This run uses the IHP SG13G2 PDK with a modified .lib file. The gates' delay, capacitance and power values were changed, so the results differ from those of the original IHP SG13G2. The other PDK files (.lef, .gds, wire RC) are unchanged.

File: config.mk
export PLATFORM = ihp-sg13g2
export DESIGN_NAME = fp_add_scheduler
export DESIGN_NICKNAME = d
export VERILOG_FILES = /design/src/rtl/fp_add_scheduler.sv
export SDC_FILE = /design/constraint.sdc
export NUM_CORES = 1
export LEC_CHECK = 0
export BUFFER_PORTS_ARGS = -buffer_cell sg13g2_buf_2
export CAP_MARGIN = 5
export CORE_MARGIN = 25
export CORE_UTILIZATION = 45
export CTS_BUF_LIST = sg13g2_buf_8
export DETAILED_ROUTE_END_ITERATION = 8
export LIB_FILES = /design/modified/sg13g2_stdcell_typ_1p20V_25C.lib
export PLACE_DENSITY = 0.81
export SLEW_MARGIN = 40
export SYNTH_ARGS = -nofsm -noshare
export SYNTH_HDL_FRONTEND = slang
export SYNTH_SLANG_ARGS = --single-unit
File: constraint.sdc
create_clock -name clk -period 6.2 [get_ports clk]
set_clock_uncertainty 0.05 [all_clocks]
set_input_delay 1.86 -clock clk [delete_from_list [all_inputs] [get_ports clk]]
set_output_delay 1.86 -clock clk [all_outputs]
set_load 0.1 [all_outputs]
File: src/rtl/fp_add_scheduler.sv
// Round-robin scheduler sharing one combinational FP add/sub datapath among
// NUM_REQ requesters, with a multicycle hold before result capture.
module fp_add_scheduler #(
    parameter int NUM_REQ     = 4,
    parameter int ID_W        = 2,
    parameter int ADD_LATENCY = 1
) (
    input  logic                   clk,
    input  logic                   rst,
    input  logic [NUM_REQ-1:0]     req_valid,
    output logic [NUM_REQ-1:0]     req_ready,
    input  logic [NUM_REQ*32-1:0]  req_a,
    input  logic [NUM_REQ*32-1:0]  req_b,
    input  logic [NUM_REQ-1:0]     req_op,
    output logic [31:0]            add_addent,
    output logic [31:0]            add_augend,
    input  logic [31:0]            add_result,
    output logic                   rsp_valid,
    input  logic                   rsp_ready,
    output logic [ID_W-1:0]        rsp_id,
    output logic [31:0]            rsp_data,
    output logic [1:0]             rsp_flags,
    output logic                   busy
);

    typedef enum logic [1:0] {
        IDLE = 2'd0,
        WAIT = 2'd1,
        RESP = 2'd2
    } state_t;

    state_t              state_r;
    state_t              state_nxt_s;
    logic [ID_W-1:0]     rr_ptr_r;
    logic [ID_W-1:0]     id_r;
    logic [31:0]         opa_r;
    logic [31:0]         opb_r;
    logic [3:0]          cnt_r;
    logic                rsp_valid_r;
    logic [ID_W-1:0]     rsp_id_r;
    logic [31:0]         rsp_data_r;
    logic [1:0]          rsp_flags_r;

    logic                grant_found_s;
    logic [ID_W-1:0]     grant_idx_s;
    logic [NUM_REQ-1:0]  grant_onehot_s;
    logic                accept_s;
    logic [31:0]         sel_a_s;
    logic [31:0]         sel_b_s;
    logic                sel_op_s;

    // {NaN, Inf} classification of an IEEE-754 single-precision value
    function automatic logic [1:0] classify(input logic [31:0] v);
        logic exp_ones;
        logic frac_nz;
        exp_ones = (v[30:23] == 8'hFF);
        frac_nz  = (v[22:0] != 23'd0);
        return {exp_ones & frac_nz, exp_ones & ~frac_nz};
    endfunction

    // Round-robin search from rr_ptr; descending scan so the nearest hit wins
    always_comb begin : arb
        int              idx_v;
        logic [ID_W-1:0] idx_w;
        idx_v         = 0;
        idx_w         = '0;
        grant_found_s = 1'b0;
        grant_idx_s   = '0;
        for (int k = NUM_REQ - 1; k >= 0; k--) begin
            idx_v         = (int'(rr_ptr_r) + k) % NUM_REQ;
            idx_w         = ID_W'(idx_v);
            grant_found_s = grant_found_s | req_valid[idx_w];
            grant_idx_s   = req_valid[idx_w] ? idx_w : grant_idx_s;
        end
    end

    // Operand mux for the granted requester
    always_comb begin
        sel_a_s  = 32'd0;
        sel_b_s  = 32'd0;
        sel_op_s = 1'b0;
        for (int i = 0; i < NUM_REQ; i++) begin
            sel_a_s  = (grant_idx_s == ID_W'(i)) ? req_a[32*i +: 32] : sel_a_s;
            sel_b_s  = (grant_idx_s == ID_W'(i)) ? req_b[32*i +: 32] : sel_b_s;
            sel_op_s = (grant_idx_s == ID_W'(i)) ? req_op[i]         : sel_op_s;
        end
    end

    // No grant may leave the block while reset is asserted
    assign accept_s       = (state_r == IDLE) && grant_found_s && !rst;
    assign grant_onehot_s = NUM_REQ'(1) << grant_idx_s;
    assign req_ready      = accept_s ? grant_onehot_s : '0;

    // State register
    always_ff @(posedge clk) begin
        if (rst) begin
            state_r <= IDLE;
        end else begin
            state_r <= state_nxt_s;
        end
    end

    // Next-state logic
    always_comb begin
        state_nxt_s = state_r;
        case (state_r)
            IDLE: begin
                if (accept_s) begin
                    state_nxt_s = WAIT;
                end else begin
                    state_nxt_s = IDLE;
                end
            end
            WAIT: begin
                if (cnt_r == 4'd1) begin
                    state_nxt_s = RESP;
                end else begin
                    state_nxt_s = WAIT;
                end
            end
            RESP: begin
                if (rsp_ready) begin
                    state_nxt_s = IDLE;
                end else begin
                    state_nxt_s = RESP;
                end
            end
            default: state_nxt_s = IDLE;
        endcase
    end

    // Operand capture, latency counter and response registers
    always_ff @(posedge clk) begin
        if (rst) begin
            rr_ptr_r    <= '0;
            id_r        <= '0;
            opa_r       <= 32'd0;
            opb_r       <= 32'd0;
            cnt_r       <= 4'd0;
            rsp_valid_r <= 1'b0;
            rsp_id_r    <= '0;
            rsp_data_r  <= 32'd0;
            rsp_flags_r <= 2'b00;
        end else begin
            case (state_r)
                IDLE: begin
                    if (accept_s) begin
                        opa_r    <= sel_a_s;
                        opb_r    <= {sel_b_s[31] ^ sel_op_s, sel_b_s[30:0]};
                        id_r     <= grant_idx_s;
                        rr_ptr_r <= ID_W'((int'(grant_idx_s) + 1) % NUM_REQ);
                        cnt_r    <= 4'(ADD_LATENCY);
                    end else begin
                        cnt_r    <= cnt_r;
                    end
                end
                WAIT: begin
                    cnt_r <= cnt_r - 4'd1;
                    if (cnt_r == 4'd1) begin
                        rsp_data_r  <= add_result;
                        rsp_flags_r <= classify(add_result);
                        rsp_id_r    <= id_r;
                        rsp_valid_r <= 1'b1;
                    end else begin
                        rsp_valid_r <= 1'b0;
                    end
                end
                RESP: begin
                    if (rsp_ready) begin
                        rsp_valid_r <= 1'b0;
                    end else begin
                        rsp_valid_r <= 1'b1;
                    end
                end
                default: rsp_valid_r <= 1'b0;
            endcase
        end
    end

    assign add_addent = opa_r;
    assign add_augend = opb_r;
    assign rsp_valid  = rsp_valid_r;
    assign rsp_id     = rsp_id_r;
    assign rsp_data   = rsp_data_r;
    assign rsp_flags  = rsp_flags_r;
    assign busy       = (state_r == WAIT) || (state_r == RESP);

endmodule

File: ihp-sg13g2_excerpts/config.mk
# Some lines of ihp-sg13g2/config.mk
# A value set with ?= is a default, which the design's own settings replace.
export DONT_USE_CELLS += \
sg13g2_lgcp_1 \
sg13g2_sighold \
sg13g2_slgcp_1 \
sg13g2_dfrbp_2
export CORE_MARGIN ?= 17.5
export PLACE_DENSITY ?= 0.65
export MIN_ROUTING_LAYER    ?= Metal2
export MAX_ROUTING_LAYER    ?= Metal5
File: ihp-sg13g2_excerpts/tech.lef
# Some lines of ihp-sg13g2/lef/sg13g2_tech.lef
LAYER Metal1
  TYPE ROUTING ;
  DIRECTION HORIZONTAL ;
  PITCH 0.42 ;
  WIDTH 0.16 ;
END Metal1
LAYER Metal2
  TYPE ROUTING ;
  DIRECTION VERTICAL ;
  PITCH 0.48 ;
  WIDTH 0.20 ;
END Metal2
LAYER Metal3
  TYPE ROUTING ;
  DIRECTION HORIZONTAL ;
  PITCH 0.42 ;
  WIDTH 0.20 ;
END Metal3
LAYER Metal4
  TYPE ROUTING ;
  DIRECTION VERTICAL ;
  PITCH 0.48 ;
  WIDTH 0.20 ;
END Metal4
LAYER Metal5
  TYPE ROUTING ;
  DIRECTION HORIZONTAL ;
  PITCH 0.42 ;
  WIDTH 0.20 ;
END Metal5
# Some lines of ihp-sg13g2/lef/sg13g2_stdcell.lef
SITE CoreSite
  CLASS CORE ;
  SIZE 0.48 BY 3.78 ;
END CoreSite
File: ihp-sg13g2_excerpts/setRC.tcl
# Some lines of ihp-sg13g2/setRC.tcl
# Resistance in kohm and capacitance in pF, per um of wire. Final timing uses extracted values instead.
set_layer_rc -layer Metal2 -resistance 2.53519E-03 -capacitance 1.69121E-04
set_layer_rc -layer Metal3 -resistance 1.54329E-03 -capacitance 1.82832E-04
set_layer_rc -layer Metal4 -resistance 6.31424E-04 -capacitance 1.66454E-04
set_layer_rc -layer Metal5 -resistance 6.84051E-04 -capacitance 8.57431E-05
set_wire_rc -signal -resistance 2.07259E-03 -capacitance 1.73072E-04
set_wire_rc -clock -resistance 2.48603E-03 -capacitance 1.44812E-04
File: ihp-sg13g2_excerpts/modified/cells.lib
/* Modified .lib (not the original IHP SG13G2 values) */
/* Excerpt of the modified library that the flow read. It holds, for a selection of cell families,
   the type with the most total area after synthesis of run 1. It also covers part of the worst
   setup path after synthesis of run 1. Delay tables are given for some arcs of that path, cut to
   the rows and columns near its slews and loads. The other tables are samples, cut to their first
   index points. Other cells, attributes and tables are omitted. */
/* /design/modified/sg13g2_stdcell_typ_1p20V_25C.lib (modified) */
library (sg13g2_stdcell_typ_1p20V_25C) {
  delay_model : table_lookup;
  capacitive_load_unit (1,pf);
  leakage_power_unit : "1pW";
  time_unit : "1ns";
  voltage_unit : "1V";
  nom_voltage : 1.2;
  power_lut_template (POWER_7x7ds1) {
    variable_1 : input_transition_time;
    variable_2 : total_output_net_capacitance;
  }
  lu_table_template (TIMING_DELAY_7x7ds1) {
    variable_1 : input_net_transition;
    variable_2 : total_output_net_capacitance;
  }
  power_lut_template (passive_POWER_7x1ds1) {
    variable_1 : input_transition_time;
  }
  cell (sg13g2_a21oi_1) {
    area : 9.072;
    cell_leakage_power : 319.391;
    pin (Y) {
      direction : "output";
      function : "!((A1*A2)+B1)";
      max_capacitance : 0.3;
      internal_power () {
        related_pin : "B1";
        rise_power (POWER_7x7ds1) {
          index_1 ("0.0186, 0.0966, 0.174");
          index_2 ("0.001, 0.0234, 0.039");
          values ( \
            "0.00227092, 0.00272402, 0.00268222", \
            "0.00221073, 0.00247201, 0.00252065", \
            "0.00236667, 0.00239449, 0.00245475" \
          );
        }
      }
    }
    pin (A1) {
      direction : "input";
      capacitance : 0.00349615;
    }
    pin (A2) {
      direction : "input";
      capacitance : 0.00353741;
    }
    pin (B1) {
      direction : "input";
      capacitance : 0.00333882;
    }
  }
  cell (sg13g2_a21oi_2) {
    area : 14.5152;
    pin (Y) {
      direction : "output";
      function : "!((A1*A2)+B1)";
      max_capacitance : 0.6;
      timing () {
        related_pin : "A1";
        timing_sense : negative_unate;
        timing_type : combinational;
        cell_rise (TIMING_DELAY_7x7ds1) {
          index_1 ("0.0186, 0.0966");
          index_2 ("0.001, 0.0468");
          values ( \
            "0.0520808, 0.217794", \
            "0.0821034, 0.257289" \
          );
        }
      }
    }
    pin (A1) {
      direction : "input";
      capacitance : 0.00674313;
    }
    pin (A2) {
      direction : "input";
      capacitance : 0.00705312;
    }
    pin (B1) {
      direction : "input";
      capacitance : 0.00654253;
    }
  }
  cell (sg13g2_and3_1) {
    area : 12.7008;
    cell_leakage_power : 291.857;
    pin (X) {
      direction : "output";
      function : "(A*B*C)";
      max_capacitance : 0.3;
      timing () {
        related_pin : "A";
        timing_sense : positive_unate;
        timing_type : combinational;
        cell_rise (TIMING_DELAY_7x7ds1) {
          index_1 ("0.0186, 0.0966");
          index_2 ("0.001, 0.0234, 0.039");
          values ( \
            "0.0845064, 0.155578, 0.196903", \
            "0.114398, 0.185949, 0.227545" \
          );
        }
      }
      internal_power () {
        related_pin : "C";
        rise_power (POWER_7x7ds1) {
          index_1 ("0.0186, 0.0966");
          index_2 ("0.001, 0.0234");
          values ( \
            "0.00787901, 0.00816083", \
            "0.00770853, 0.00799188" \
          );
        }
      }
    }
    pin (A) {
      direction : "input";
      capacitance : 0.00322036;
    }
    pin (B) {
      direction : "input";
      capacitance : 0.0031933;
    }
    pin (C) {
      direction : "input";
      capacitance : 0.00320355;
    }
  }
  cell (sg13g2_buf_1) {
    area : 7.2576;
    cell_leakage_power : 152.237;
    pin (X) {
      direction : "output";
      function : "A";
      max_capacitance : 0.3;
    }
    pin (A) {
      direction : "input";
      capacitance : 0.002535;
    }
  }
  cell (sg13g2_buf_8) {
    area : 23.5872;
    pin (X) {
      direction : "output";
      function : "A";
      max_capacitance : 2.4;
      timing () {
        related_pin : "A";
        timing_sense : positive_unate;
        timing_type : combinational;
        cell_fall (TIMING_DELAY_7x7ds1) {
          index_1 ("0.0186, 0.0966");
          index_2 ("0.001, 0.1872");
          values ( \
            "0.0800618, 0.163302", \
            "0.127251, 0.212028" \
          );
        }
      }
    }
    pin (A) {
      direction : "input";
      capacitance : 0.00959367;
    }
  }
  cell (sg13g2_dfrbpq_1) {
    area : 48.9888;
    cell_leakage_power : 816.826;
    pin (Q) {
      direction : "output";
      function : "IQ";
      max_capacitance : 0.3;
      timing () {
        related_pin : "CLK";
        timing_sense : non_unate;
        timing_type : rising_edge;
        cell_rise (TIMING_DELAY_7x7ds1) {
          index_1 ("0.0186, 0.0966");
          index_2 ("0.001, 0.0234, 0.039");
          values ( \
            "0.198516, 0.281376, 0.336387", \
            "0.246231, 0.329822, 0.38498" \
          );
        }
      }
    }
    pin (CLK) {
      direction : "input";
      capacitance : 0.00357289;
      internal_power () {
        rise_power (passive_POWER_7x1ds1) {
          index_1 ("0.0186, 0.0966");
          values ( \
            "0.00916884, 0.00884821" \
          );
        }
      }
    }
    pin (D) {
      direction : "input";
      capacitance : 0.00183131;
    }
    pin (RESET_B) {
      direction : "input";
      capacitance : 0.00656179;
    }
    ff (IQ,IQN) {
      clear : "RESET_B'";
      clocked_on : "CLK";
      next_state : "D";
    }
  }
  cell (sg13g2_inv_1) {
    area : 5.4432;
    cell_leakage_power : 106.475;
    pin (Y) {
      direction : "output";
      function : "!(A)";
      max_capacitance : 0.3;
      timing () {
        related_pin : "A";
        timing_sense : negative_unate;
        timing_type : combinational;
        cell_rise (TIMING_DELAY_7x7ds1) {
          index_1 ("0.0186, 0.0966");
          index_2 ("0.001, 0.0234, 0.039");
          values ( \
            "0.0242663, 0.100178, 0.151202", \
            "0.0470034, 0.150307, 0.203364" \
          );
        }
      }
    }
    pin (A) {
      direction : "input";
      capacitance : 0.0029248;
    }
  }
  cell (sg13g2_mux4_1) {
    area : 38.1024;
    cell_leakage_power : 725.361;
    pin (X) {
      direction : "output";
      function : "(A0*(!S0*!S1))+(A1*(S0*!S1))+(A2*(!S0*S1))+(A3*(S0*S1))";
      max_capacitance : 0.3;
      timing () {
        related_pin : "A0";
        timing_sense : positive_unate;
        timing_type : combinational;
        cell_rise (TIMING_DELAY_7x7ds1) {
          index_1 ("0.0186, 0.0966");
          index_2 ("0.001, 0.0234");
          values ( \
            "0.173241, 0.273641", \
            "0.214762, 0.315331" \
          );
        }
      }
    }
    pin (A0) {
      direction : "input";
      capacitance : 0.00283805;
    }
    pin (A1) {
      direction : "input";
      capacitance : 0.00281493;
    }
    pin (A2) {
      direction : "input";
      capacitance : 0.00283667;
    }
    pin (A3) {
      direction : "input";
      capacitance : 0.00289967;
    }
    pin (S0) {
      direction : "input";
      capacitance : 0.00841376;
    }
    pin (S1) {
      direction : "input";
      capacitance : 0.00511841;
    }
  }
  cell (sg13g2_nand2_1) {
    area : 7.2576;
    cell_leakage_power : 123.493;
    pin (Y) {
      direction : "output";
      function : "!(A*B)";
      max_capacitance : 0.3;
      timing () {
        related_pin : "A";
        timing_sense : negative_unate;
        timing_type : combinational;
        cell_rise (TIMING_DELAY_7x7ds1) {
          index_1 ("0.0186, 0.0966");
          index_2 ("0.001, 0.0234, 0.039");
          values ( \
            "0.0386206, 0.147663, 0.221163", \
            "0.0742995, 0.220172, 0.296295" \
          );
        }
      }
    }
    pin (A) {
      direction : "input";
      capacitance : 0.00268391;
    }
    pin (B) {
      direction : "input";
      capacitance : 0.00276965;
    }
  }
  cell (sg13g2_nor2b_1) {
    area : 9.072;
    pin (Y) {
      direction : "output";
      function : "!(A+!B_N)";
      max_capacitance : 0.3;
      timing () {
        related_pin : "B_N";
        timing_sense : positive_unate;
        timing_type : combinational;
        cell_rise (TIMING_DELAY_7x7ds1) {
          index_1 ("0.0186, 0.0966, 0.174");
          index_2 ("0.0648, 0.108");
          values ( \
            "0.790038, 1.23498", \
            "0.851277, 1.29617", \
            "0.890328, 1.3355" \
          );
        }
      }
    }
    pin (A) {
      direction : "input";
      capacitance : 0.00412211;
    }
    pin (B_N) {
      direction : "input";
      capacitance : 0.00319496;
    }
  }
  cell (sg13g2_nor2b_2) {
    area : 12.7008;
    pin (Y) {
      direction : "output";
      function : "!(A+!B_N)";
      max_capacitance : 0.6;
      timing () {
        related_pin : "B_N";
        timing_sense : positive_unate;
        timing_type : combinational;
        cell_fall (TIMING_DELAY_7x7ds1) {
          index_1 ("0.0186, 0.0966");
          index_2 ("0.001, 0.0468");
          values ( \
            "0.125389, 0.232301", \
            "0.191244, 0.300034" \
          );
        }
      }
    }
    pin (A) {
      direction : "input";
      capacitance : 0.00799703;
    }
    pin (B_N) {
      direction : "input";
      capacitance : 0.00377946;
    }
  }
  cell (sg13g2_nor4_1) {
    area : 10.8864;
    cell_leakage_power : 132.683;
    pin (Y) {
      direction : "output";
      function : "!(A+B+C+D)";
      max_capacitance : 0.3;
    }
    pin (A) {
      direction : "input";
      capacitance : 0.00421132;
    }
    pin (B) {
      direction : "input";
      capacitance : 0.00423423;
    }
    pin (C) {
      direction : "input";
      capacitance : 0.00419099;
    }
    pin (D) {
      direction : "input";
      capacitance : 0.00399395;
    }
  }
  cell (sg13g2_o21ai_1) {
    area : 9.072;
    cell_leakage_power : 322.932;
    pin (Y) {
      direction : "output";
      function : "!((A1+A2)*B1)";
      max_capacitance : 0.3;
      timing () {
        related_pin : "A1";
        timing_sense : negative_unate;
        timing_type : combinational;
        cell_rise (TIMING_DELAY_7x7ds1) {
          index_1 ("0.0186, 0.0966, 0.174");
          index_2 ("0.001, 0.0234");
          values ( \
            "0.0715204, 0.239281", \
            "0.102023, 0.273954", \
            "0.121856, 0.303629" \
          );
        }
      }
    }
    pin (A1) {
      direction : "input";
      capacitance : 0.00354013;
    }
    pin (A2) {
      direction : "input";
      capacitance : 0.00350763;
    }
    pin (B1) {
      direction : "input";
      capacitance : 0.00337011;
    }
  }
  cell (sg13g2_or4_1) {
    area : 14.5152;
    cell_leakage_power : 157.618;
    pin (X) {
      direction : "output";
      function : "(A+B+C+D)";
      max_capacitance : 0.3;
      timing () {
        related_pin : "B";
        timing_sense : positive_unate;
        timing_type : combinational;
        cell_fall (TIMING_DELAY_7x7ds1) {
          index_1 ("0.0186, 0.0966, 0.174");
          index_2 ("0.001, 0.0234");
          values ( \
            "0.213963, 0.316544", \
            "0.245264, 0.34803", \
            "0.268635, 0.372121" \
          );
        }
      }
    }
    pin (A) {
      direction : "input";
      capacitance : 0.00269136;
    }
    pin (B) {
      direction : "input";
      capacitance : 0.00259704;
    }
    pin (C) {
      direction : "input";
      capacitance : 0.00256297;
    }
    pin (D) {
      direction : "input";
      capacitance : 0.00247758;
    }
  }
  cell (sg13g2_tiehi) {
    area : 7.2576;
    cell_leakage_power : 96.3897;
    pin (L_HI) {
      direction : "output";
      function : "1";
    }
  }
  cell (sg13g2_xnor2_1) {
    area : 14.5152;
    cell_leakage_power : 257.092;
    pin (Y) {
      direction : "output";
      function : "!(A^B)";
      max_capacitance : 0.3;
      timing () {
        related_pin : "A";
        timing_sense : non_unate;
        timing_type : combinational;
        cell_rise (TIMING_DELAY_7x7ds1) {
          index_1 ("0.0186, 0.0966, 0.174");
          index_2 ("0.001, 0.0234, 0.039");
          values ( \
            "0.0707149, 0.24234, 0.359251", \
            "0.106519, 0.284158, 0.401543", \
            "0.128761, 0.320277, 0.438676" \
          );
        }
      }
    }
    pin (A) {
      direction : "input";
      capacitance : 0.00545314;
    }
    pin (B) {
      direction : "input";
      capacitance : 0.00493566;
    }
  }
}
(results with the modified .lib)
After elaboration in Yosys (flattened, before gate mapping)
Index checks and enable logic that the tools add are counted.
{ "classes": {"addsub": 5, "n_mul": 0, "n_div": 0, "order_cmp": 4, "n_eq_ne": 8, "n_shift": 1, "n_mux": 34, "bitwise_logic": 7, "n_reduce_logical": 11} }
{ "ops": {"columns": ["op", "count"], "rows": [
  ["2-to-1 mux 32 bit", 8],
  ["nonzero test 23 bit", 1],
  ["< comparator 2 x 3 -> 1 bit, second input constant", 4],
  ["2-to-1 mux 2 bit", 6],
  ["2-to-1 mux 1 bit", 11],
  ["binary-select mux 1 bit (select 2 bit)", 4],
  ["== test 8 bit, second input constant", 1],
  ["2-to-1 mux 4 bit", 2],
  ["case mux 4 bit (2 select lines)", 1],
  ["== test 2 bit, second input constant", 3],
  ["case mux 2 bit (3 select lines)", 1],
  ["AND reduction 2 bit", 3],
  ["adder 2 x 1 -> 2 bit, second input constant", 2],
  ["adder 2 bit, second input constant", 2],
  ["== test 2 x 1 -> 1 bit, second input constant", 2],
  ["== test 4 x 1 -> 1 bit, second input constant", 1],
  ["logical NOT 2 bit", 2],
  ["left shift 1 x 2 -> 4 bit, first input constant", 1],
  ["subtractor 4 x 1 -> 4 bit, second input constant", 1],
  ["bitwise OR 1 bit", 3],
  ["case mux 1 bit (3 select lines)", 1],
  ["AND 1 bit", 2],
  ["logical AND 1 bit", 2],
  ["inequality test 2 bit, second input constant", 1],
  ["5 further kinds", 5]
]} }
{ "totals": {"register_bits": 111, "latchBits": 0, "mem_bits_rw": 0, "rom_bits": 0, "in_bits": 299, "memories": 0} }

Longest topological paths before layout
Gate-level depths: netlist of run 1.
{ "depth": {"ltp_word": 13, "depth_mapped": 9, "mapped_depth_nobuf": 5} }

Least setup slack after synthesis of run 1
No wires, ideal clock.
{ "synth_path": {"path_kind": "input to output", "start": "in req_valid[0]", "end": "out req_ready[1]", "arrival_ns": 4.133, "t_required_ns": 4.290, "setup_slack_ns": 0.157, "cell_stages": 8, "n_path_buf": 4, "cell_sequence": "buf_8 nor2b_2 or4_1 buf_2 a21oi_2 buf_2 buf_4 nor2b_1"} }
{ "synth_between": {"elab_chain_len": 8, "word_cells_on_any_way": 19, "classes_between": "shift (1); mux (13); bitwise (3); reduce/logical (2)"} }
{ "synth_lines": {"columns": ["element", "line_no", "source"], "rows": [
  ["start: declaration", "10", "input logic [NUM_REQ-1:0] req_valid,"],
  ["binary-select mux 1 bit (select 2 bit)", "72, 73", null],
  ["2-to-1 mux 1 bit (implied by the code)", "72, 73", null],
  ["2-to-1 mux 2 bit or bitwise OR 1 bit (tied branches) (3 in a row)", "73, 72", null],
  ["2-to-1 mux 2 bit or logical AND 1 bit (tied branches)", "73, 90", null],
  ["left shift 1 x 2 -> 4 bit or logical AND 1 bit (tied branches)", "91, 90", null],
  ["2-to-1 mux 4 bit *", "92", "assign req_ready = accept_s ? grant_onehot_s : '0;"],
  ["end: declaration", "11", "output logic [NUM_REQ-1:0] req_ready,"]
]} }
Every way passes the cells marked *; elsewhere a longest branch is shown, timed or not. The select of a mux whose other input is x is not followed.

Worst setup path after layout of run 1
{ "layout_path": {"start": "in req_valid[2]", "end": "out req_ready[0]"} }
The elaborated chain is that of the path after synthesis.

Cells and area after synthesis of run 1, for the excerpt's cell types
{ "synth_cell_usage": {"columns": ["cell", "count", "total_area_um2"], "rows": [
  ["dfrbpq_1", 111, 5437.8],
  ["and3_1", 126, 1600.3],
  ["a21oi_1", 172, 1560.4],
  ["o21ai_1", 131, 1188.4],
  ["nand2_1", 122, 885.4],
  ["inv_1", 133, 723.9],
  ["buf_1", 48, 348.4],
  ["buf_8", 10, 235.9],
  ["or4_1", 5, 72.6],
  ["nor4_1", 6, 65.3],
  ["xnor2_1", 4, 58.1],
  ["nor2b_1", 6, 54.4],
  ["mux4_1", 1, 38.1],
  ["a21oi_2", 2, 29.0],
  ["nor2b_2", 2, 25.4],
  ["tiehi", 1, 7.3],
  ["other types (19)", 173, 1683.6],
  ["all cells", 1053, 14014.3]
]} }

Cell delays on the worst setup path before layout of run 1
No wires, ideal clock.
{ "synth_path_start": {"path_kind": "input to output", "input_arrival_ns": 1.8600} }
{ "synth_arcs": {"columns": ["cell", "pins", "edges", "input_transition_ns", "output_load_pF", "arc_delay_ns", "out_arrival_ns"], "rows": [
  ["buf_8", "A to X", "fall to fall", 0.0000, 0.0248, 0.0794, 1.9394],
  ["nor2b_2", "B_N to Y", "fall to fall", 0.0308, 0.0140, 0.1662, 2.1057],
  ["or4_1", "B to X", "fall to fall", 0.0709, 0.0029, 0.2436, 2.3492],
  ["buf_2", "A to X", "fall to fall", 0.0493, 0.0173, 0.1238, 2.4730],
  ["a21oi_2", "A1 to Y", "fall to rise", 0.0510, 0.0107, 0.1004, 2.5735],
  ["buf_2", "A to X", "rise to rise", 0.0942, 0.0355, 0.1854, 2.7589],
  ["buf_4", "A to X", "rise to rise", 0.1058, 0.0342, 0.1825, 2.9414],
  ["nor2b_1", "B_N to Y", "rise to rise", 0.0680, 0.1000, 1.1913, 4.1328]
]} }
{ "synth_capture": {"arrival_ns": 4.1328, "t_required_ns": 4.2900, "setup_slack_ns": 0.1572} }

(results with the modified .lib)
==> results of run 1 <==
## flip-flops by register name, indices dropped and copies added, names as in the netlist
| signal | flops |
|---|---|
| add_addent | 32 |
| cnt_r | 4 |
| rsp_id | 2 |
| rsp_data | 32 |
| state_r | 2 |
| id_r | 2 |
| rsp_valid | 1 |
| rsp_flags | 2 |
| add_augend | 32 |
| rr_ptr_r | 2 |
## worst max-delay path by stage
stage	to	cells past startpoint	slack (ns)	start
after global routing	req_ready[0]	6	0.40	req_valid[2]
after detailed placement	req_ready[0]	6	0.52	req_valid[2]
after global placement	req_ready[0]	6	0.69	req_valid[2]
final	req_ready[0]	6	0.50	req_valid[2]
after CTS	req_ready[0]	6	0.51	req_valid[2]
after floorplan	req_ready[1]	8	0.16	req_valid[0]
## cell families after synthesis
family | after synthesis | share of synthesized area (%)
buffers and inverters | 234 | 12.4
other | 1 | 0.0518
AO/OA/AOI/OAI | 311 | 20.4
flip-flops | 111 | 38.8
XOR/XNOR | 5 | 0.518
multiplexers | 1 | 0.272
AND/OR/NAND/NOR | 390 | 27.7
## power by group through the flow
stage / clock network, mW / registers, mW / logic, mW
global placement: 0 / 0.947 / 0.730
floorplan: 0 / 1.23 / 0.267
detailed placement: 0 / 0.951 / 0.740
global route: 0.378 / 0.945 / 0.794
finish: 0.341 / 0.939 / 0.745
CTS: 0.353 / 0.939 / 0.742
## routing by layer
metal | vias to the layer above | global-route usage [%]
Metal1 | 4649 | -
Metal4 | 4 | 0.410
Metal3 | 310 | 17.7
Metal5 | - | 0
Metal2 | 4128 | 27.5
## through the flow
step	cells	power [mW]	cell area, sq um	hold WS (ns)
2_1_floorplan	1163	1.50	14800	0.331
3_3_place_gp	1602	1.68	18500	0.352
3_5_place_dp	1602	1.69	18500	0.357
4_1_cts	1620	2.03	18900	0.373
5_1_grt	1620	2.12	18900	0.394
6_report	1620	2.03	18900	0.367
## layout make-up
| cell class | count | area [sq um] |
|---|---|---|
| multi-input cells | 707 | 6840 |
| inverters | 133 | 724 |
| clock inverters | 1 | 5.44 |
| repair buffers | 540 | 4690 |
| fillers | 1712 | 11600 |
| tie cells | 111 | 806 |
| clock buffers | 17 | 401 |
| flip-flops and latches | 111 | 5440 |
## cell usage after synthesis (5+ instances only)
library cell | count | area [sq um]
nand3_1 | 81 | 735
or4_1 | 5 | 72.6
and2_1 | 6 | 54.4
and3_1 | 126 | 1600
nand2b_1 | 7 | 63.5
buf_1 | 48 | 348
nor2b_1 | 6 | 54.4
o21ai_1 | 131 | 1190
nor2_1 | 8 | 58.1
buf_8 | 10 | 236
dfrbpq_1 | 111 | 5440
nand2_1 | 122 | 885
buf_4 | 6 | 87.1
buf_2 | 37 | 336
nor4_1 | 6 | 65.3
nor3_1 | 5 | 45.4
inv_1 | 133 | 724
a21oi_1 | 172 | 1560
## critical path: stages
cell and delay, ns:
buf_2 0.13, nor2b_2 0.23, a221oi_1 0.44, nor2_2 0.38, nor2b_1 0.50, buf_16 0.25
==> impl_metrics.csv, run 1 <==
group,metric,value,unit
floorplanning,die-area,51300,sq um
power,comb_power_share,36.8,%
grt,antenna_found_initial,0,
floorplanning,pin_count,405,
yosys,syn_inst,1053,
drt,route.vias.total,9091,
floorplanning,row_count,46,
drt,drc,0,
cts,cts_setup_buffers,0,
cts,clk_latency,0.32,ns
timing,slew_headroom,71.4,%
status,violations,"fanout limit",
timing,setup_violations,0,
cts,cts_max_level,4,
drt,firstDrtPassIters,4,
timing,period_needed,5.70,ns
worst_setup_path,critPathLaunchType,"input pin",
worst_setup_path,worstPathRequired,4.29,ns
floorplanning,fp.dieH,226,um
cells_and_area,nets,1920,
floorplanning,tap_cells,0,
worst_setup_path,rr_worst_depth,9,
yosys,yosysSeqAreaShare,38.8,%
drt,via_per_inst,5.61,
power,clkPwrFrac,16.9,%
power,leakage,1380,nW
yosys,ys_seq_elements,111,
grt,grt_usage,11.1,%
drt,ant_nets,0,
worst_setup_path,crit_type,"in2out",
cts,clock-sinks,111,
cts,cts.path.max_buffers,2,
cts,cts_root_buf,"buf_8",
worst_setup_path,end_kind,"output port",
yosys,yosysUniqueCellTypes,35,
power,seq_power_share,46.4,%
cells_and_area,drive_gt1_share,26.8,%
worst_setup_path,cp.arrival,3.79,ns
timing,hold_viol,0,
cts,ctsHoldBuffers,0,
timing,worst_pin_slew,0.717,ns
run,cap_violations,0,
cells_and_area,areaGrowthSynthToFinish,34.9,%
timing,rsz0062_at_grt,"false",
yosys,ys.warnings.count,1,
cts,numCtsBuffers,17,
yosys,syn_area,14000,sq um
drt,drt-metal2-wl,22700,um
timing,final.setup.tns,0,ns
hold_path,min_to,"rsp_data[18]$_SDFFE_PP0P_",
power,peakVddDrop,0.00198,V
timing,finalMaxSlewViolations,0,
timing,drv_fanout,1,
power,switchingPower,816,uW
drt,totalWireLength,44700,um
grt,grt_pass1_vias,9037,
hold_path,min-delay-start,"rsp_data[18]$_SDFFE_PP0P_",
cells_and_area,postLayoutCoreUtil,61.9,%
floorplanning,initial_core_util,45.9,%
drt,highest_layer,"Metal5",
cts,clk_pin_slew,0.04,ns
cells_and_area,layout_commonest_cell,"buf_2",
worst_setup_path,r2r-start,"rr_ptr_r[1]$_SDFFE_PP0P_",
cells_and_area,final_cell_mix,"buf_2, a21oi_1, inv_1, buf_1, o21ai_1",
floorplanning,fp.dieW,226,um
timing,fmax,176,MHz
hold_path,hold_path_class,"reg2reg",
cts,cts_tree,"done",
worst_setup_path,cp_max_fo,6,
cells_and_area,diodes,0,
hold_path,hold_depth,2,
drt,wl_metal3,19800,um
place,io_buffers,404,
power,p_sw_share,40.3,%
drt,metal4RoutedLength,2090,um
place,dpl.hpwl,38400,um
place,gp_congestion,0.633,
yosys,avgSynthCellArea,13.3,sq um
power,power_density,107,nW/um^2
drt,wl_per_cell,27.6,um
worst_setup_path,r2r_slack,3.32,ns
cts,cts_resized,0,
worst_setup_path,r2r-end,"add_augend[9]$_SDFFE_PP0P_",
power,power.internal,1.21,mW
timing,setup_ws,0.505,ns
grt,grt_max_degree,17,
grt,grt_pass1_wl,64400,um
timing,finalCritPeriodShare,91.9,%
floorplanning,floorplan.core_area,30500,sq um
status,status,"complete, but fails checks",
grt,grt_overflow,0,
place,dp_slack,0.522,ns
drt,drt_iter0_markers,678,
yosys,synth_flop_cell,"dfrbpq_1",
Note: power is estimated with default switching activity, not from simulation.
==> run 2, diff against run 1 <==
--- a/config.mk
+++ b/config.mk
@@ -7,7 +7,6 @@
 export LEC_CHECK = 0
 export BUFFER_PORTS_ARGS = -buffer_cell sg13g2_buf_2
 export CAP_MARGIN = 5
-export CORE_MARGIN = 25
 export CORE_UTILIZATION = 45
 export CTS_BUF_LIST = sg13g2_buf_8
 export DETAILED_ROUTE_END_ITERATION = 8
(results with the modified .lib)
==> run 2 against run 1 <==
Compared with the run above:
- the run still ends with fanout limit unresolved
- critical endpoint unchanged
- combinational power fell by 0.5%
- critical path depth did not move
- die area fell by 13%
- final cell count barely moved
- fmax rose by 1.4%
- total power fell by 0.32%
- routed wire length fell by 8.6%
- clock power barely moved
- sequential power barely moved
==> impl_metrics.csv, run 2 (synthesis gave the netlist of run 1 again) <==
group,metric,value,unit
hold_path,hold_depth,2,
worst_setup_path,r2r-end,"add_augend[29]$_SDFFE_PP0P_",
worst_setup_path,crit_buf_inv,2,
timing,finalCritPeriodShare,90.6,%
grt,antenna_found_initial,0,
place,dpl.hpwl,35000,um
worst_setup_path,cp_top_family,"simple AND/OR/NAND/NOR gates",
cts,cts_max_level,4,
timing,rsz0062_at_grt,"false",
worst_setup_path,r2r_slack,3.32,ns
power,seq_power_share,46.4,%
power,p_sw_share,40.0,%
power,power.internal,1.21,mW
cells_and_area,postLayoutCellArea,18900,sq um
drt,drc,0,
floorplanning,floorplan.core_area,30600,sq um
cells_and_area,fillers,1668,
worst_setup_path,cp.arrival,3.71,ns
floorplanning,initial_core_util,45.8,%
run,cap_violations,0,
hold_path,min-delay-start,"rsp_data[18]$_SDFFE_PP0P_",
cts,cts_root_buf,"buf_8",
timing,finalMaxSlewViolations,0,
timing,final.setup.tns,0,ns
hold_path,min_to,"rsp_data[18]$_SDFFE_PP0P_",
cts,clock-sinks,111,
worst_setup_path,cpMaxStageDelayCell,"nor2b_1",
grt,grt_pass1_vias,8945,
drt,metal4RoutedLength,1610,um
worst_setup_path,cp_max_fo,6,
grt,grt_overflow,0,
grt,grt_pass1_wl,60900,um
grt,grt_usage,11.8,%
cts,cts_setup_buffers,0,
timing,slew_headroom,71.8,%
worst_setup_path,max_stage_delay,0.45,ns
status,status,"complete, but fails checks",
worst_setup_path,startpoint,"req_valid[2]",
timing,fmax,178,MHz
cts,cts_tree,"done",
power,comb_power_share,36.7,%
power,leakage,1410,nW
floorplanning,pin_count,405,
timing,period_needed,5.62,ns
drt,totalWireLength,40800,um
floorplanning,row_count,46,
worst_setup_path,critPathLaunchType,"input pin",
drt,ant_nets,0,
power,power_density,107,nW/um^2
grt,grt_max_degree,17,
cts,clk_pin_slew,0.05,ns
timing,drv_fanout,1,
place,post_dp_cell_area,18500,sq um
cts,cts_resized,0,
timing,worst_pin_slew,0.708,ns
worst_setup_path,r2r-start,"rr_ptr_r[1]$_SDFFE_PP0P_",
floorplanning,die-area,44700,sq um
floorplanning,tap_cells,0,
floorplanning,fp.dieH,211,um
drt,via_per_inst,5.52,
power,switchingPower,808,uW
cells_and_area,diodes,0,
place,io_buffers,404,
cts,cts.path.max_buffers,2,
timing,setup_violations,0,
cells_and_area,final_cell_mix,"buf_2, a21oi_1, inv_1, buf_1, o21ai_1",
worst_setup_path,crit_path_cell_trace,"buf_2 -> nor2b_2 -> a221oi_1 -> nor2_2 -> nor2b_1 -> buf_16",
place,dp_slack,0.595,ns
worst_setup_path,crit_type,"in2out",
floorplanning,fp.dieW,211,um
worst_setup_path,rr_worst_depth,11,
place,gp_congestion,0.618,
timing,setup_ws,0.583,ns
cts,numCtsBuffers,17,
drt,drt-metal2-wl,20900,um
drt,route.vias.total,8943,
cts,ctsHoldBuffers,0,
cells_and_area,drive_gt1_share,26.8,%
power,clkPwrFrac,16.8,%
cells_and_area,nets,1921,
worst_setup_path,end_kind,"output port",
worst_setup_path,worstPathRequired,4.29,ns
status,violations,"fanout limit",
cells_and_area,layout_commonest_cell,"buf_2",
power,peakVddDrop,0.00212,V
drt,wl_per_cell,25.2,um
cts,clk_latency,0.33,ns
cells_and_area,areaGrowthSynthToFinish,35.1,%
drt,firstDrtPassIters,5,
hold_path,hold_path_class,"reg2reg",
drt,wl_metal3,18300,um
timing,hold_viol,0,
drt,drt_iter0_markers,582,
==> run 2: cell types whose count changed in the layout (fill, tap and decap cells not counted), sizes merged <==
| cell | before | now |
|---|---|---|
| buf | 557 | 558 |
==> run 2: worst register-to-register path, stage delays in order, from the launching register on <==
cell	delay [ns]
dfrbpq_1	0.26
buf_1	0.24
inv_1	0.08
a221oi_1	0.37
buf_2	0.34
buf_1	0.26
buf_1	0.25
buf_1	0.24
buf_1	0.23
a21oi_1	0.13
o21ai_1	0.11
nand3_1	0.15
==> run 2: how the worst max path moves through the flow <==
stage / end / cells after the start
final: req_ready[0] / 6
after CTS: req_ready[0] / 6
after detailed placement: req_ready[0] / 6
after floorplan: req_ready[1] / 8
after global placement: req_ready[0] / 6
after global routing: req_ready[0] / 6
==> run 2: cell type report <==
class                      instances  area, sq um  area share, %
multi-input combinational        707         6840           36.1
inverter                         133          724           3.82
tie                              111          806           4.26
timing repair buffer             541         4720           24.9
clock buffer                      17          401           2.12
clock inverter                     1         5.44         0.0288
sequential                       111         5440           28.7
==> run 2: power by group through the flow <==
stage                     clock, mW  sequential [mW]  combinational, mW
final                         0.340            0.938              0.741
after global placement            0            0.947              0.727
after detailed placement          0            0.950              0.737
after global routing          0.375            0.944              0.792
after CTS                     0.350            0.938              0.739
after floorplan                   0             1.23              0.267
==> run 2: metrics by stage <==
step	instances	hold slack [ns]	util, %	power [mW]
after floorplan	1163	0.331	-	1.50
after global placement	1603	0.350	60.5	1.67
after detailed placement	1603	0.357	60.5	1.69
after CTS	1621	0.374	61.8	2.03
after global routing	1621	0.399	61.8	2.11
final	1621	0.372	61.8	2.02
==> run 2: metal layers <==
layer	up-vias	part of all wire [%]	GRT usage, %
Metal3	259	45	18.8
Metal1	4654	-	-
Metal4	0	3.9	0.119
Metal2	4030	51	29.5
Metal5	-	0	0
==> run 3, diff against run 2 <==
--- a/config.mk
+++ b/config.mk
@@ -5,13 +5,16 @@
 export SDC_FILE = /design/constraint.sdc
 export NUM_CORES = 1
 export LEC_CHECK = 0
+export ABC_AREA = 1
 export BUFFER_PORTS_ARGS = -buffer_cell sg13g2_buf_2
 export CAP_MARGIN = 5
 export CORE_UTILIZATION = 45
 export CTS_BUF_LIST = sg13g2_buf_8
 export DETAILED_ROUTE_END_ITERATION = 8
 export LIB_FILES = /design/modified/sg13g2_stdcell_typ_1p20V_25C.lib
-export PLACE_DENSITY = 0.81
+export PLACE_DENSITY = 0.85
+export SETUP_SLACK_MARGIN = 0.05
+export SKIP_CTS_REPAIR_TIMING = 1
 export SLEW_MARGIN = 40
 export SYNTH_ARGS = -nofsm -noshare
 export SYNTH_HDL_FRONTEND = slang
(results with the modified .lib)
==> run 3 against run 2 <==
Compared with the run above:
- hold slack worse by 0.031 ns
- the run still ends with fanout limit unresolved
- setup slack better by 0.029 ns
- flip-flop and latch count stayed put
- final area shrank 14%
- count of clock-buffer cells in the layout unchanged
- global-route usage hardly changed
- highest routed layer is now Metal5
- critical endpoint is now req_ready[3]
==> impl_metrics.csv, run 3 <==
group,metric,value,unit
status,status,"complete, but fails checks",
status,violations,"fanout limit",
drt,drt-metal2-wl,16700,um
floorplanning,tap_cells,0,
grt,grt_max_degree,17,
floorplanning,fp.dieH,197,um
yosys,ys.warnings.count,1,
run,cap_violations,0,
cts,cts_tree,"done",
drt,totalWireLength,35600,um
yosys,avgSynthCellArea,15.7,sq um
place,io_buffers,404,
power,p_sw_share,53.0,%
worst_setup_path,startpoint,"req_valid[1]",
drt,metal4RoutedLength,1680,um
grt,grt_overflow,0,
drt,wl_per_cell,27.3,um
yosys,synth_top_cell_by_area,"dfrbpq_1",
timing,period_needed,5.59,ns
drt,wl_metal3,17200,um
drt,drt_iter0_markers,411,
grt,grt_usage,11.9,%
cts,cts_root_buf,"buf_8",
worst_setup_path,crit_type,"in2out",
cts,cts_max_level,4,
power,seq_power_share,33.9,%
grt,grt_pass1_wl,51700,um
grt,grt_pass1_vias,7431,
worst_setup_path,r2r-start,"rr_ptr_r[0]$_SDFFE_PP0P_",
worst_setup_path,end_kind,"output port",
floorplanning,initial_core_util,45.9,%
yosys,synth_common_cells,"dfrbpq_1, o21ai_1, nand2_1, a21oi_1, and2_1",
timing,setup_ws,0.612,ns
yosys,yosysUniqueCellTypes,33,
yosys,ys_seq_elements,111,
place,dp_slack,0.654,ns
cells_and_area,areaGrowthSynthToFinish,37.9,%
power,power,3.42,mW
worst_setup_path,cp.arrival,3.68,ns
grt,antenna_found_initial,0,
worst_setup_path,cp_max_fo,4,
hold_path,hold_path_class,"reg2reg",
worst_setup_path,critPathLaunchType,"input pin",
power,power.internal,1.60,mW
power,peakVddDrop,0.00430,V
cells_and_area,drive_gt1_share,34.1,%
cells_and_area,nets,1604,
cells_and_area,postLayoutCellArea,16200,sq um
timing,drv_fanout,1,
timing,slew_headroom,83.2,%
floorplanning,fp.dieW,197,um
power,leakage,1140,nW
worst_setup_path,max_stage_delay,0.34,ns
timing,rsz0062_at_grt,"false",
drt,route.vias.total,7197,
cells_and_area,diodes,0,
timing,final.setup.tns,0,ns
drt,firstDrtPassIters,5,
cells_and_area,final_cell_mix,"buf_2, o21ai_1, dfrbpq_1, tiehi, nand2_1",
yosys,synth_top_area_share,46.3,%
timing,finalCritPeriodShare,90.1,%
yosys,syn_inst,749,
cells_and_area,layout_commonest_cell,"buf_2",
cts,numCtsBuffers,17,
timing,hold_viol,0,
power,power_density,211,nW/um^2
drt,via_per_inst,5.52,
yosys,yosysSeqAreaShare,46.3,%
cts,clk_pin_slew,0.05,ns
worst_setup_path,cp_common_cell,"nand2_1",
floorplanning,row_count,42,
floorplanning,floorplan.core_area,25600,sq um
cts,clk_latency,0.32,ns
power,clkPwrFrac,9.7,%
timing,worst_pin_slew,0.422,ns
place,gp_congestion,0.646,
power,comb_power_share,56.4,%
drt,ant_nets,0,
yosys,synth_flop_cell,"dfrbpq_1",
drt,drc,0,
place,post_dp_cell_area,15800,sq um
yosys,syn_area,11700,sq um
yosys,synth_area_leaders,"dfrbpq_1, o21ai_1, a21oi_1",
timing,fmax,179,MHz
worst_setup_path,crit_path_cell_trace,"buf_2 -> nand2_1 -> o21ai_1 -> nand2_1 -> nand2_2 -> a21oi_2 -> nand2_2 -> nand2_1 -> nand2_1 -> nor2_1 -> buf_2",
hold_path,min-delay-start,"id_r[1]$_SDFFE_PP0P_",
cts,clock-sinks,111,
timing,setup_violations,0,
worst_setup_path,cpMaxStageDelayCell,"buf_2",
timing,finalMaxSlewViolations,0,
place,dpl.hpwl,30900,um
drt,highest_layer,"Metal5",
floorplanning,pin_count,405,
power,switchingPower,1.81,mW
cts,cts.path.max_buffers,2,
worst_setup_path,worstPathRequired,4.29,ns
floorplanning,die-area,38600,sq um
-- run 3: cell types whose count changed after synthesis, moves of 37 or more --
cell,before,now
and2_1,6,53
a22oi_1,3,48
inv_1,133,49
and3_1,126,2
a21oi_1,172,80
a221oi_1,2,39
-- run 3: metrics by stage --
stage                     utilization, %  cells  hold slack (ns)
after floorplan                        -    859            0.303
after global placement              61.7   1286            0.323
after detailed placement            61.7   1286            0.326
after CTS                           63.3   1304            0.344
after global routing                63.3   1304            0.355
final                               63.3   1304            0.341
-- run 3: path summary, 6_finish.rpt --
check | slack (ns) | to | cells past startpoint
worst min-delay path | 0.34 | id_r[1]$_SDFFE_PP0P_ | 2
worst max-delay path | 0.61 | req_ready[3] | 11
worst min register to register | 0.34 | id_r[1]$_SDFFE_PP0P_ | 2
worst max register to register | 2.54 | add_augend[20]$_SDFFE_PP0P_ | 15
-- run 3: area by class of cell --
type	instances	area (sq um)
Clock inverter	1	5.44
Inverter	54	325
Timing Repair Buffer	489	4280
Sequential cell	111	5440
Multi-Input combinational cell	521	4940
Clock buffer	17	401
Tie cell	111	806
Fill cell	1383	9410
-- run 3: logic make-up after synthesis --
logic type | Yosys count | synth area share, %
XOR/XNOR | 2 | 0.247
AND/OR/NAND/NOR | 237 | 17.4
buffers and inverters | 116 | 11.6
AO/OA/AOI/OAI | 282 | 24.5
flip-flops | 111 | 46.3
other | 1 | 0.0618
-- run 3: power groups by stage --
stage	Combinational, mW	Sequential (mW)	Clock (mW)
final	1.93	1.16	0.333
after global routing	2.05	1.17	0.365
after CTS	1.92	1.16	0.340
after detailed placement	1.92	1.17	0
after global placement	1.91	1.16	0
after floorplan	0.884	1.89	0
-- run 3: worst max-delay path, delay by kind of cell --
kind            cells  cell delay, ns
simple gates        7            1.12
buf+inv             2            0.45
compound gates      2            0.24
-- run 3: metal layers --
metal | track usage [%] | vias to the layer above
Metal1 | - | 3736
Metal2 | 27.1 | 3191
Metal3 | 20.6 | 268
Metal4 | 0.458 | 2
Metal5 | 0 | -
